**config.mk**
```make
export PLATFORM = ihp-sg13g2
export DESIGN_NAME = pipeline_stage_buffer
export DESIGN_NICKNAME = d
export VERILOG_FILES = /design/src/rtl/pipeline_stage_buffer.sv
export SDC_FILE = /design/constraint.sdc
export NUM_CORES = 1
export LEC_CHECK = 0
export BUFFER_PORTS_ARGS = -buffer_cell sg13g2_buf_2
export CAP_MARGIN = 20
export CORE_ASPECT_RATIO = 1.2
export CORE_UTILIZATION = 30
export DETAILED_ROUTE_END_ITERATION = 7
export GPL_ROUTABILITY_DRIVEN = 0
export PLACE_DENSITY = 0.5
export SETUP_SLACK_MARGIN = 0.05
export SYNTH_ARGS = -nofsm -noshare
export SYNTH_HDL_FRONTEND = slang
export SYNTH_SLANG_ARGS = --single-unit
```
**constraint.sdc**
```tcl
create_clock -name CLOCK -period 2.2 [get_ports CLOCK]
set_clock_uncertainty 0.05 [all_clocks]
set_input_delay 0.22 -clock CLOCK [delete_from_list [all_inputs] [get_ports CLOCK]]
set_output_delay 0.22 -clock CLOCK [all_outputs]
set_load 0.01 [all_outputs]
```
**src/rtl/pipeline_stage_buffer.sv**
```systemverilog
// Valid/ready pipeline stage: one-entry buffer, or two-entry skid buffer when
// PIPELINE_STAGE_SKID_EN is defined. Also counts downstream-stalled cycles.
module pipeline_stage_buffer #(
    parameter int                    DATA_WIDTH = 32,
    parameter logic [DATA_WIDTH-1:0] RESET_DATA = '0
) (
    input  logic                  CLOCK,
    input  logic                  RESET,
    input  logic                  FLUSH,
    input  logic                  IN_VALID,
    output logic                  IN_READY,
    input  logic [DATA_WIDTH-1:0] IN_DATA,
    output logic                  OUT_VALID,
    input  logic                  OUT_READY,
    output logic [DATA_WIDTH-1:0] OUT_DATA,
    output logic [15:0]           STALL_COUNT
);

    logic                  accept;
    logic                  fire;
    logic [DATA_WIDTH-1:0] main_q;
    logic [DATA_WIDTH-1:0] main_d;
    logic [15:0]           stall_q;
    logic [15:0]           stall_d;

    assign accept      = IN_VALID && IN_READY && !FLUSH;
    assign fire        = OUT_VALID && OUT_READY;
    assign OUT_DATA    = main_q;
    assign STALL_COUNT = stall_q;

`ifdef PIPELINE_STAGE_SKID_EN

    typedef enum logic [1:0] {
        S_EMPTY,
        S_ONE,
        S_TWO
    } state_t;

    state_t                state_q;
    state_t                state_d;
    logic [DATA_WIDTH-1:0] skid_q;
    logic [DATA_WIDTH-1:0] skid_d;

    // Ready comes straight from the state register, so it never depends on OUT_READY.
    assign IN_READY  = (state_q != S_TWO);
    assign OUT_VALID = (state_q != S_EMPTY);

    always_comb begin
        state_d = state_q;
        main_d  = main_q;
        skid_d  = skid_q;
        if (FLUSH) begin
            state_d = S_EMPTY;
        end else begin
            unique case (state_q)
                S_EMPTY: begin
                    if (accept) begin
                        state_d = S_ONE;
                        main_d  = IN_DATA;
                    end
                end
                S_ONE: begin
                    if (accept && fire) begin
                        main_d = IN_DATA;
                    end else if (accept) begin
                        state_d = S_TWO;
                        skid_d  = IN_DATA;
                    end else if (fire) begin
                        state_d = S_EMPTY;
                    end
                end
                S_TWO: begin
                    if (fire) begin
                        state_d = S_ONE;
                        main_d  = skid_q;
                    end
                end
                default: state_d = S_EMPTY;
            endcase
        end
    end

    always_ff @(posedge CLOCK) begin
        if (RESET) begin
            state_q <= S_EMPTY;
            skid_q  <= RESET_DATA;
        end else begin
            state_q <= state_d;
            skid_q  <= skid_d;
        end
    end

`else

    typedef enum logic {
        S_EMPTY,
        S_FULL
    } state_t;

    state_t state_q;
    state_t state_d;

    assign OUT_VALID = (state_q == S_FULL);
    assign IN_READY  = !OUT_VALID || OUT_READY;

    always_comb begin
        state_d = state_q;
        main_d  = main_q;
        if (FLUSH) begin
            state_d = S_EMPTY;
        end else begin
            unique case (state_q)
                S_EMPTY: begin
                    if (accept) begin
                        state_d = S_FULL;
                        main_d  = IN_DATA;
                    end
                end
                S_FULL: begin
                    // Accept while full implies a fire: the new payload replaces the old.
                    if (accept) begin
                        main_d = IN_DATA;
                    end else if (fire) begin
                        state_d = S_EMPTY;
                    end
                end
            endcase
        end
    end

    always_ff @(posedge CLOCK) begin
        if (RESET) begin
            state_q <= S_EMPTY;
        end else begin
            state_q <= state_d;
        end
    end

`endif

    always_comb begin
        stall_d = stall_q;
        if (OUT_VALID && !OUT_READY && (stall_q != 16'hFFFF)) begin
            stall_d = stall_q + 16'd1;
        end
    end

    always_ff @(posedge CLOCK) begin
        if (RESET) begin
            main_q  <= RESET_DATA;
            stall_q <= '0;
        end else begin
            main_q  <= main_d;
            stall_q <= stall_d;
        end
    end

endmodule

```
Word-level counts from Yosys, hierarchy flattened --
Cells that the tools add are included.
Storage, ports and cells: register bits 49
Cells by class: add/sub/neg operators 1, eq/ne operators 1, mux-type cells 5, bitwise logic cells 2, reduce and logical (&&, ||, !) cells 11
Operators by type and width (count):
- $mux W32 | 1
- $add A16 B1 Y16 const B | 1
- $ne A16 B16 Y1 const B | 1
- $logic_and A1 B1 Y1 | 5
- $logic_not A1 Y1 | 3
- $mux W1 | 3
- $not A1 Y1 | 2
- $pmux W1 S2 | 1
- $reduce_and A2 Y1 | 1
- $reduce_or A2 Y1 | 1
- $logic_or A1 B1 Y1 | 1

Longest topological paths before layout --
Gate-level depths: netlist of run 1.
depth in word-level cells 6, gate-level depth with buffers 7, mapped depth without buffers 5

Worst setup path after synthesis of run 1 --
OpenSTA, ideal clock, no wires.
kind reg2reg, start point register stall_q[2], in the netlist STALL_COUNT[2], end point register stall_q[12], in the netlist STALL_COUNT[12], library setup time 0.122 ns, arrival time 1.030 ns, path slack 0.998 ns, cell stages (with the launch flop) 7, clock period less this slack 1.202 ns, cells stage by stage dfrbpq_1 -> nand4_1 -> buf_4 -> or4_1 -> buf_2 -> nor3_1 -> mux2_1
On the way: cells in the longest elaborated chain, start to end 2, elaborated cells on any way between the ends 3, those cells by class add/sub: 1; eq/ne: 1; reduce/logical: 1
RTL lines:
- start: declaration | line 23 | logic [15:0] stall_q;
- start signal: assignment | line 154 | stall_q <= stall_d;
- branches (longest 2 deep; another with $add A16 B1 Y16)
Several ways; the timed one is not identified. A chain may end at the register's enable or synchronous reset.

Final worst setup path of run 1 --
start point register stall_q[2], in the netlist STALL_COUNT[2], end point register stall_q[3], in the netlist STALL_COUNT[3]
The elaborated chain is that of the path after synthesis.

==> impl_metrics.toml, run 1 <==
[status]
status = "complete, no violations"

[floorplan]
row_count = 33
ios = 87
die-area_um2 = 23500
tap_cells = 0
coreArea_um2 = 13400
die_h_um = 165
initial_core_util_pct = 31.3
die_x_um = 143

[clock_tree]
cts_root_buf = "buf_4"
cts_buffers = 9
clk_latency_ns = 0.23
cts_tree = "built"
clockBufferDepth = 2
ctsHoldBuffers = 0
postCtsSetupRepairBufs = 0
path_clk_slew_ns = 0.05
cts_num_sinks = 49
cts_resized = 0
htreeDepth = 3

[timing]
min_period_ns = 1.60
drv_fanout = 0
hold_violations = 0
slew_viol_final = 0
relSlewSlack_pct = 80.8
tightest_slew_ns = 0.481
setup_tns_ns = 0
fin_crit_sh_pct = 72.7
setup_viol = 0
rsz0062_at_grt = "false"
setup_ws_ns = 0.600
max_freq_mhz = 625

[final_layout]
layout_commonest_cell = "buf_2"
layout_common_cells = "buf_2, nand2_1, dfrbpq_1, tiehi, a21oi_1"
regArea_um2 = 2400
fill_cells = 897
area_growth_pct = 30.5
instances_no_fill = 400
insertedDiodeCount = 0
nets = 432
multi_input_area_um2 = 1620
drive_gt1_share_pct = 28.0

[global_route]
first_global_vias = 2132
grt_max_degree = 9
antenna_found_initial = 0
grtUsageTotal_pct = 5.16
overflow = 0
grt_pass1_wl_um = 13500

[synth]
ys_seq_area_share_pct = 57.1
avgSynthCellArea_um2 = 16.9
synthTopCellsByArea = "dfrbpq_1, nand2_1, a21oi_1"
netlist_area_um2 = 4200
yosysTopAreaCell = "dfrbpq_1"
synthCells = 248
synth_top_area_share_pct = 57.1
synth_cell_type_count = 28
synth_seq_cells = 49
yosys_warnings = 1

[drt]
drt-pass1-iter-count = 4
remaining_drc_errors = 0
route.vias.total = 2025
metal4_length_um = 20
wirelength_um = 8950
wl_metal2_um = 4790
ant_nets = 0
drtIter0Drc = 67
wl_metal3_um = 4140
viasPerCell = 5.06
post_drt_wl_per_cell_um = 22.4

[place]
pre_cts_ws_ns = 0.612
placed_cells = 384
portBuffers = 86
dp_hpwl_um = 7210

[setup_path]
reg2reg_slack_ns = 0.60
worstPathArrival_ns = 1.67
end_kind = "register"
worstSetupStartpointType = "register"
crit_type = "register to register"
crit_fanout = 8
cp_data_required_time_ns = 2.27

[power]
power_per_cell_area_nw_per_um2 = 313
irDropWorstVdd_v = 0.00319
power.leakage_nw = 505

[min_path]
hold_class = "primary input to register"

[job]
maxCapViolCount = 0
==> state kept, by name, summed over array words and instances (netlist names) <==
| name | cells |
|---|---|
| OUT_VALID | 1 |
| OUT_DATA | 32 |
| STALL_COUNT | 16 |
==> layer usage <==
metal,GRT usage (%),share of wire [%],up-vias
Metal3,8.53,46,6
Metal4,0,0.22,0
Metal5,0,0,-
Metal1,-,-,1130
Metal2,12.5,54,889
==> final cells by class <==
class,count,area share (%)
clock buffers,9,2.38
flip-flops and latches,49,43.8
clock inverters,7,0.695
tie cells,49,6.49
multi-input cells,178,29.6
inverters,5,0.496
repair buffers,103,16.5
==> report_power, final <==
part           total, mW  internal [mW]  switching, mW
clock network      0.367          0.161          0.206
registers           1.24           1.23        0.00791
logic              0.108         0.0460         0.0617
==> final timing paths <==
path / endpoint / cells after the start / from
max: STALL_COUNT[3] / 5 / STALL_COUNT[2]
min reg2reg: OUT_DATA[16] / 2 / OUT_DATA[16]
max reg2reg: STALL_COUNT[3] / 5 / STALL_COUNT[2]
min: OUT_VALID / 2 / FLUSH
==> Yosys cell counts (all sizes together) <==
cell    instances
a21oi          44
and2            1
and3            1
and4            1
buf            15
dfrbpq         49
inv             5
mux2            3
nand2          71
nand3           3
nand3b          2
nand4           4
nor2           10
nor2b           4
nor3           11
nor4            3
o21ai           9
or2             3
or3             7
or4             1
tiehi           1
==> cell families after synthesis <==
logic type	synth area share, %
AND/OR/NAND/NOR	25.1
AO/OA/AOI/OAI	12.2
flip-flops	57.1
buffers and inverters	4.02
multiplexers	1.30
other	0.173
==> metrics by stage <==
stage | utilization (%) | hold slack (ns) | cell area, um2 | total power, mW
6_report | 40.9 | 0.0775 | 5480 | 1.72
5_1_grt | 40.9 | 0.0531 | 5480 | 1.79
4_1_cts | 40.9 | 0.0622 | 5480 | 1.74
3_5_place_dp | 39.6 | 0.240 | 5310 | 1.37
3_3_place_gp | 39.6 | 0.235 | 5310 | 1.37
2_1_floorplan | - | 0.229 | 4550 | 1.31
==> critical path, stage by stage (launching register included) <==
cell	delay [ns]
dfrbpq_1	0.23
nand4_1	0.38
nor4_2	0.40
buf_1	0.23
or3_2	0.14
a21oi_2	0.05
No activity file was read; power rests on OpenSTA's default activity.
==> run 2, diff against run 1 <==
- PLACE_DENSITY: 0.5 -> 0.52
- clock period: 2.2 -> 1.4 ns (I/O delays scaled with it)
==> impl_metrics.toml, run 2 (synthesis gave the netlist of run 1 again) <==
[timing]
fin_crit_sh_pct = 88.3
slew_viol_final = 0
drv_fanout = 0
rsz0062_at_grt = "false"
tightest_slew_ns = 0.270
hold_violations = 0
setup_viol = 0
relSlewSlack_pct = 89.2
setup_tns_ns = 0
min_period_ns = 1.24
max_freq_mhz = 809

[global_route]
overflow = 0
grtUsageTotal_pct = 5.33
grt_max_degree = 9
first_global_vias = 2145
grt_pass1_wl_um = 13900
antenna_found_initial = 0

[floorplan]
tap_cells = 0
coreArea_um2 = 13400
die_h_um = 165
die-area_um2 = 23500
row_count = 33
die_x_um = 143
ios = 87
initial_core_util_pct = 31.3

[drt]
wl_metal2_um = 4950
route.vias.total = 2036
wirelength_um = 9090
drt-pass1-iter-count = 4
ant_nets = 0
drtIter0Drc = 87
wl_metal3_um = 4100
viasPerCell = 4.93
metal4_length_um = 42
post_drt_wl_per_cell_um = 22.0
remaining_drc_errors = 0

[clock_tree]
cts_tree = "built"
htreeDepth = 3
cts_buffers = 9
clk_latency_ns = 0.23
cts_num_sinks = 49
postCtsSetupRepairBufs = 0
path_clk_slew_ns = 0.05
clockBufferDepth = 2
cts_root_buf = "buf_4"

[power]
finalPower_mw = 2.72
power.leakage_nw = 499
seq_power_share_pct = 71.8
irDropWorstVdd_v = 0.00386
clkPwrFrac_pct = 21.3
power_switching_mw = 0.439
power_per_cell_area_nw_per_um2 = 478
p_sw_share_pct = 16.1
power_frac_comb_pct = 6.9
internal_power_mw = 2.28

[place]
dp_hpwl_um = 7190
placed_cells = 390
portBuffers = 86

[setup_path]
crit_fanout = 7
r2r_cells = 5
cp_data_required_time_ns = 1.47
end_kind = "register"
crit_type = "register to register"
crit_chain = "nand4_1 -> nor4_2 -> buf_2 -> nor3_1 -> mux2_1"
worstSetupStartpointType = "register"
cpPeakStageDelay_ns = 0.27
worstPathArrival_ns = 1.31
critPathSlowestCell = "dfrbpq_1"

[status]
status = "complete, no violations"

[final_layout]
layout_common_cells = "buf_2, nand2_1, dfrbpq_1, tiehi, a21oi_1"
layout_commonest_cell = "buf_2"
drive_gt1_share_pct = 28.1
insertedDiodeCount = 0
largest_reg_flops = 32
fill_cells = 879
nets = 445
area_growth_pct = 35.3
instances_no_fill = 413
final_core_util_pct = 42.4

[min_path]
hold_class = "primary input to register"
hold_depth = 3

[job]
maxCapViolCount = 0
-- run 2: what timing repair did --
item	4_1_cts	5_1_grt
gates resized for setup	0	4
hold endpoints to repair	1	6
setup endpoints to repair	0	8
hold buffers	1	6
-- run 2: final timing paths --
path | from | endpoint | slack [ns]
min | IN_DATA[7] | OUT_DATA[7] | 0.02
max | STALL_COUNT[11] | STALL_COUNT[6] | 0.16
max reg2reg | STALL_COUNT[11] | STALL_COUNT[6] | 0.16
min reg2reg | OUT_DATA[25] | OUT_DATA[25] | 0.25
-- run 2: power by group through the flow --
| stage | clock (mW) | combinational [mW] | sequential, mW |
|---|---|---|---|
| 2_1_floorplan | 0 | 0.0708 | 1.98 |
| 4_1_cts | 0.614 | 0.180 | 1.95 |
| 3_3_place_gp | 0 | 0.177 | 1.98 |
| 3_5_place_dp | 0 | 0.178 | 1.98 |
| 6_report | 0.580 | 0.188 | 1.95 |
| 5_1_grt | 0.671 | 0.211 | 1.95 |
-- run 2: metrics by stage --
stage	instance area (um2)	hold slack (ns)	setup WS, ns
after floorplan	4550	0.149	0.198
after global placement	5390	0.235	0.115
after detailed placement	5390	0.239	0.114
after CTS	5570	0.00775	0.0920
after global routing	5680	0.00107	0.0608
final	5680	0.0193	0.164
-- run 2: worst max-delay path: cells and delay by family (launching register included) --
family | cells | cell delay [ns]
flip-flops | 1 | 0.27
multiplexers | 1 | 0.13
buffers and inverters | 1 | 0.17
AND/OR/NAND/NOR | 3 | 0.50
-- run 2: area by class of cell --
type,count,area (um2),area share [%]
Clock inverter,7,38.1,0.670
Timing Repair Buffer,116,1110,19.5
Multi-Input combinational cell,178,1620,28.6
Sequential cell,49,2400,42.2
Inverter,5,27.2,0.479
Clock buffer,9,131,2.30
Tie cell,49,356,6.26
-- run 2: metal layers --
metal | GRT usage (%) | up-vias | share of wire (%)
Metal1 | - | 1152 | -
Metal3 | 8.47 | 16 | 45
Metal5 | 0 | - | 0
Metal2 | 13.4 | 868 | 54
Metal4 | 0 | 0 | 0.46
==> run 3, diff against run 2 <==
- clock period: 1.4 -> 1.08 ns (I/O delays scaled with it)
==> impl_metrics.toml, run 3 (synthesis gave the netlist of run 1 again) <==
[status]
status = "finished with violations"
violations = "negative setup slack"

[timing]
fin_crit_sh_pct = 105
setup_viol = 15
tightest_slew_ns = 0.251
hold_slack_ns = 0.0277
hold_violations = 0
rsz0062_at_grt = "true"
setup_tns_ns = -0.482
setup_ws_ns = -0.0579
min_period_ns = 1.14
max_freq_mhz = 879
relSlewSlack_pct = 90.0
drv_fanout = 0
slew_viol_final = 0

[setup_path]
cpPeakStageDelay_ns = 0.20
crit_chain = "buf_2 -> nand4_1 -> nor4_2 -> buf_4 -> nor3_2 -> mux2_1"
crit_fanout = 7
critPathSlowestCell = "dfrbpq_2"
cp_num_buf_inv = 2
worstSetupStartpointType = "register"
worstPathArrival_ns = 1.21
cp_data_required_time_ns = 1.15
end_kind = "register"
critPathTopFamily = "simple AND/OR/NAND/NOR gates"
crit_type = "register to register"

[place]
dp_hpwl_um = 7720
portBuffers = 86
pre_cts_ws_ns = -0.0577

[global_route]
first_global_vias = 2455
metal2_usage_pct = 14.9
grtUsagemetal4_pct = 0
top_usage_layer = "Metal2"
overflow = 0
grt_max_degree = 9
antenna_found_initial = 0
grt_pass1_wl_um = 15900
grtUsageTotal_pct = 6.05
grtUsagemetal3_pct = 9.82

[drt]
post_drt_wl_per_cell_um = 21.6
drtIter0Drc = 89
route.vias.total = 2333
ant_nets = 0
wirelength_um = 10600
viasPerCell = 4.74
drt-pass1-iter-count = 4
remaining_drc_errors = 0

[power]
power_per_cell_area_nw_per_um2 = 512
irDropWorstVdd_v = 0.00687
finalPower_mw = 3.71
power.leakage_nw = 434

[floorplan]
die_h_um = 165
die-area_um2 = 23500
initial_core_util_pct = 31.3
ios = 87
die_x_um = 143
row_count = 33
tap_cells = 0
coreArea_um2 = 13400

[clock_tree]
cts_buffers = 9
clockBufferDepth = 2
cts_tree = "built"
path_clk_slew_ns = 0.05
htreeDepth = 3
cts_num_sinks = 49
cts_root_buf = "buf_4"
clk_latency_ns = 0.24

[final_layout]
layout_common_cells = "buf_2, tiehi, buf_1"
nets = 524
area_growth_pct = 72.5
insertedDiodeCount = 0
drive_gt1_share_pct = 45.3
layout_commonest_cell = "buf_2"
largest_reg_flops = 32

[min_path]
hold_class = "primary input to register"

[job]
maxCapViolCount = 0
[run 3: worst min-delay path, stage by stage]
cell,delay [ns]
buf_2,0.07
nor2_1,0.06
nor3_1,0.04
[run 3: routing by layer]
layer	vias up	wire length, um
Metal2	1007	5960
Metal5	-	3
Metal3	7	4620
Metal1	1317	-
Metal4	2	22
[run 3: final timing paths]
kind	startpoint	to	slack, ns	cells past startpoint
worst max-delay path	STALL_COUNT[4]	STALL_COUNT[6]	-0.06	6
worst min-delay path	IN_VALID	OUT_VALID	0.03	3
worst min register to register	OUT_DATA[15]	OUT_DATA[15]	0.25	2
worst max register to register	STALL_COUNT[4]	STALL_COUNT[6]	-0.06	6
[run 3: where the power goes]
| part | switching (mW) | internal (mW) | total, mW |
|---|---|---|---|
| Sequential | 0.0166 | 2.51 | 2.53 |
| Combinational | 0.184 | 0.238 | 0.422 |
| Clock | 0.432 | 0.327 | 0.760 |
| Total | 0.632 | 3.08 | 3.71 |
[run 3: through the flow]
stage,instances,utilization (%),cell area [um2]
finish,492,54.0,7250
global route,492,54.0,7250
CTS,488,50.5,6770
detailed placement,423,42.6,5720
global placement,423,42.6,5720
floorplan,296,-,4570
[run 3: timing repair]
item	CTS	global route
hold buffers	33	1
setup endpoints to repair	42	50
setup buffers	16	6
cloned	0	0
pin swaps	28	54
gates resized for setup	36	73
endpoints found under the hold margin	33	1
[run 3: cell type report]
| type | count | area [um2] |
|---|---|---|
| Timing Repair Buffer | 195 | 2290 |
| Clock inverter | 7 | 38.1 |
| Clock buffer | 9 | 131 |
| Inverter | 5 | 32.7 |
| Sequential cell | 49 | 2420 |
| Multi-Input combinational cell | 178 | 1980 |
| Tie cell | 49 | 356 |
| Fill cell | 792 | 6170 |
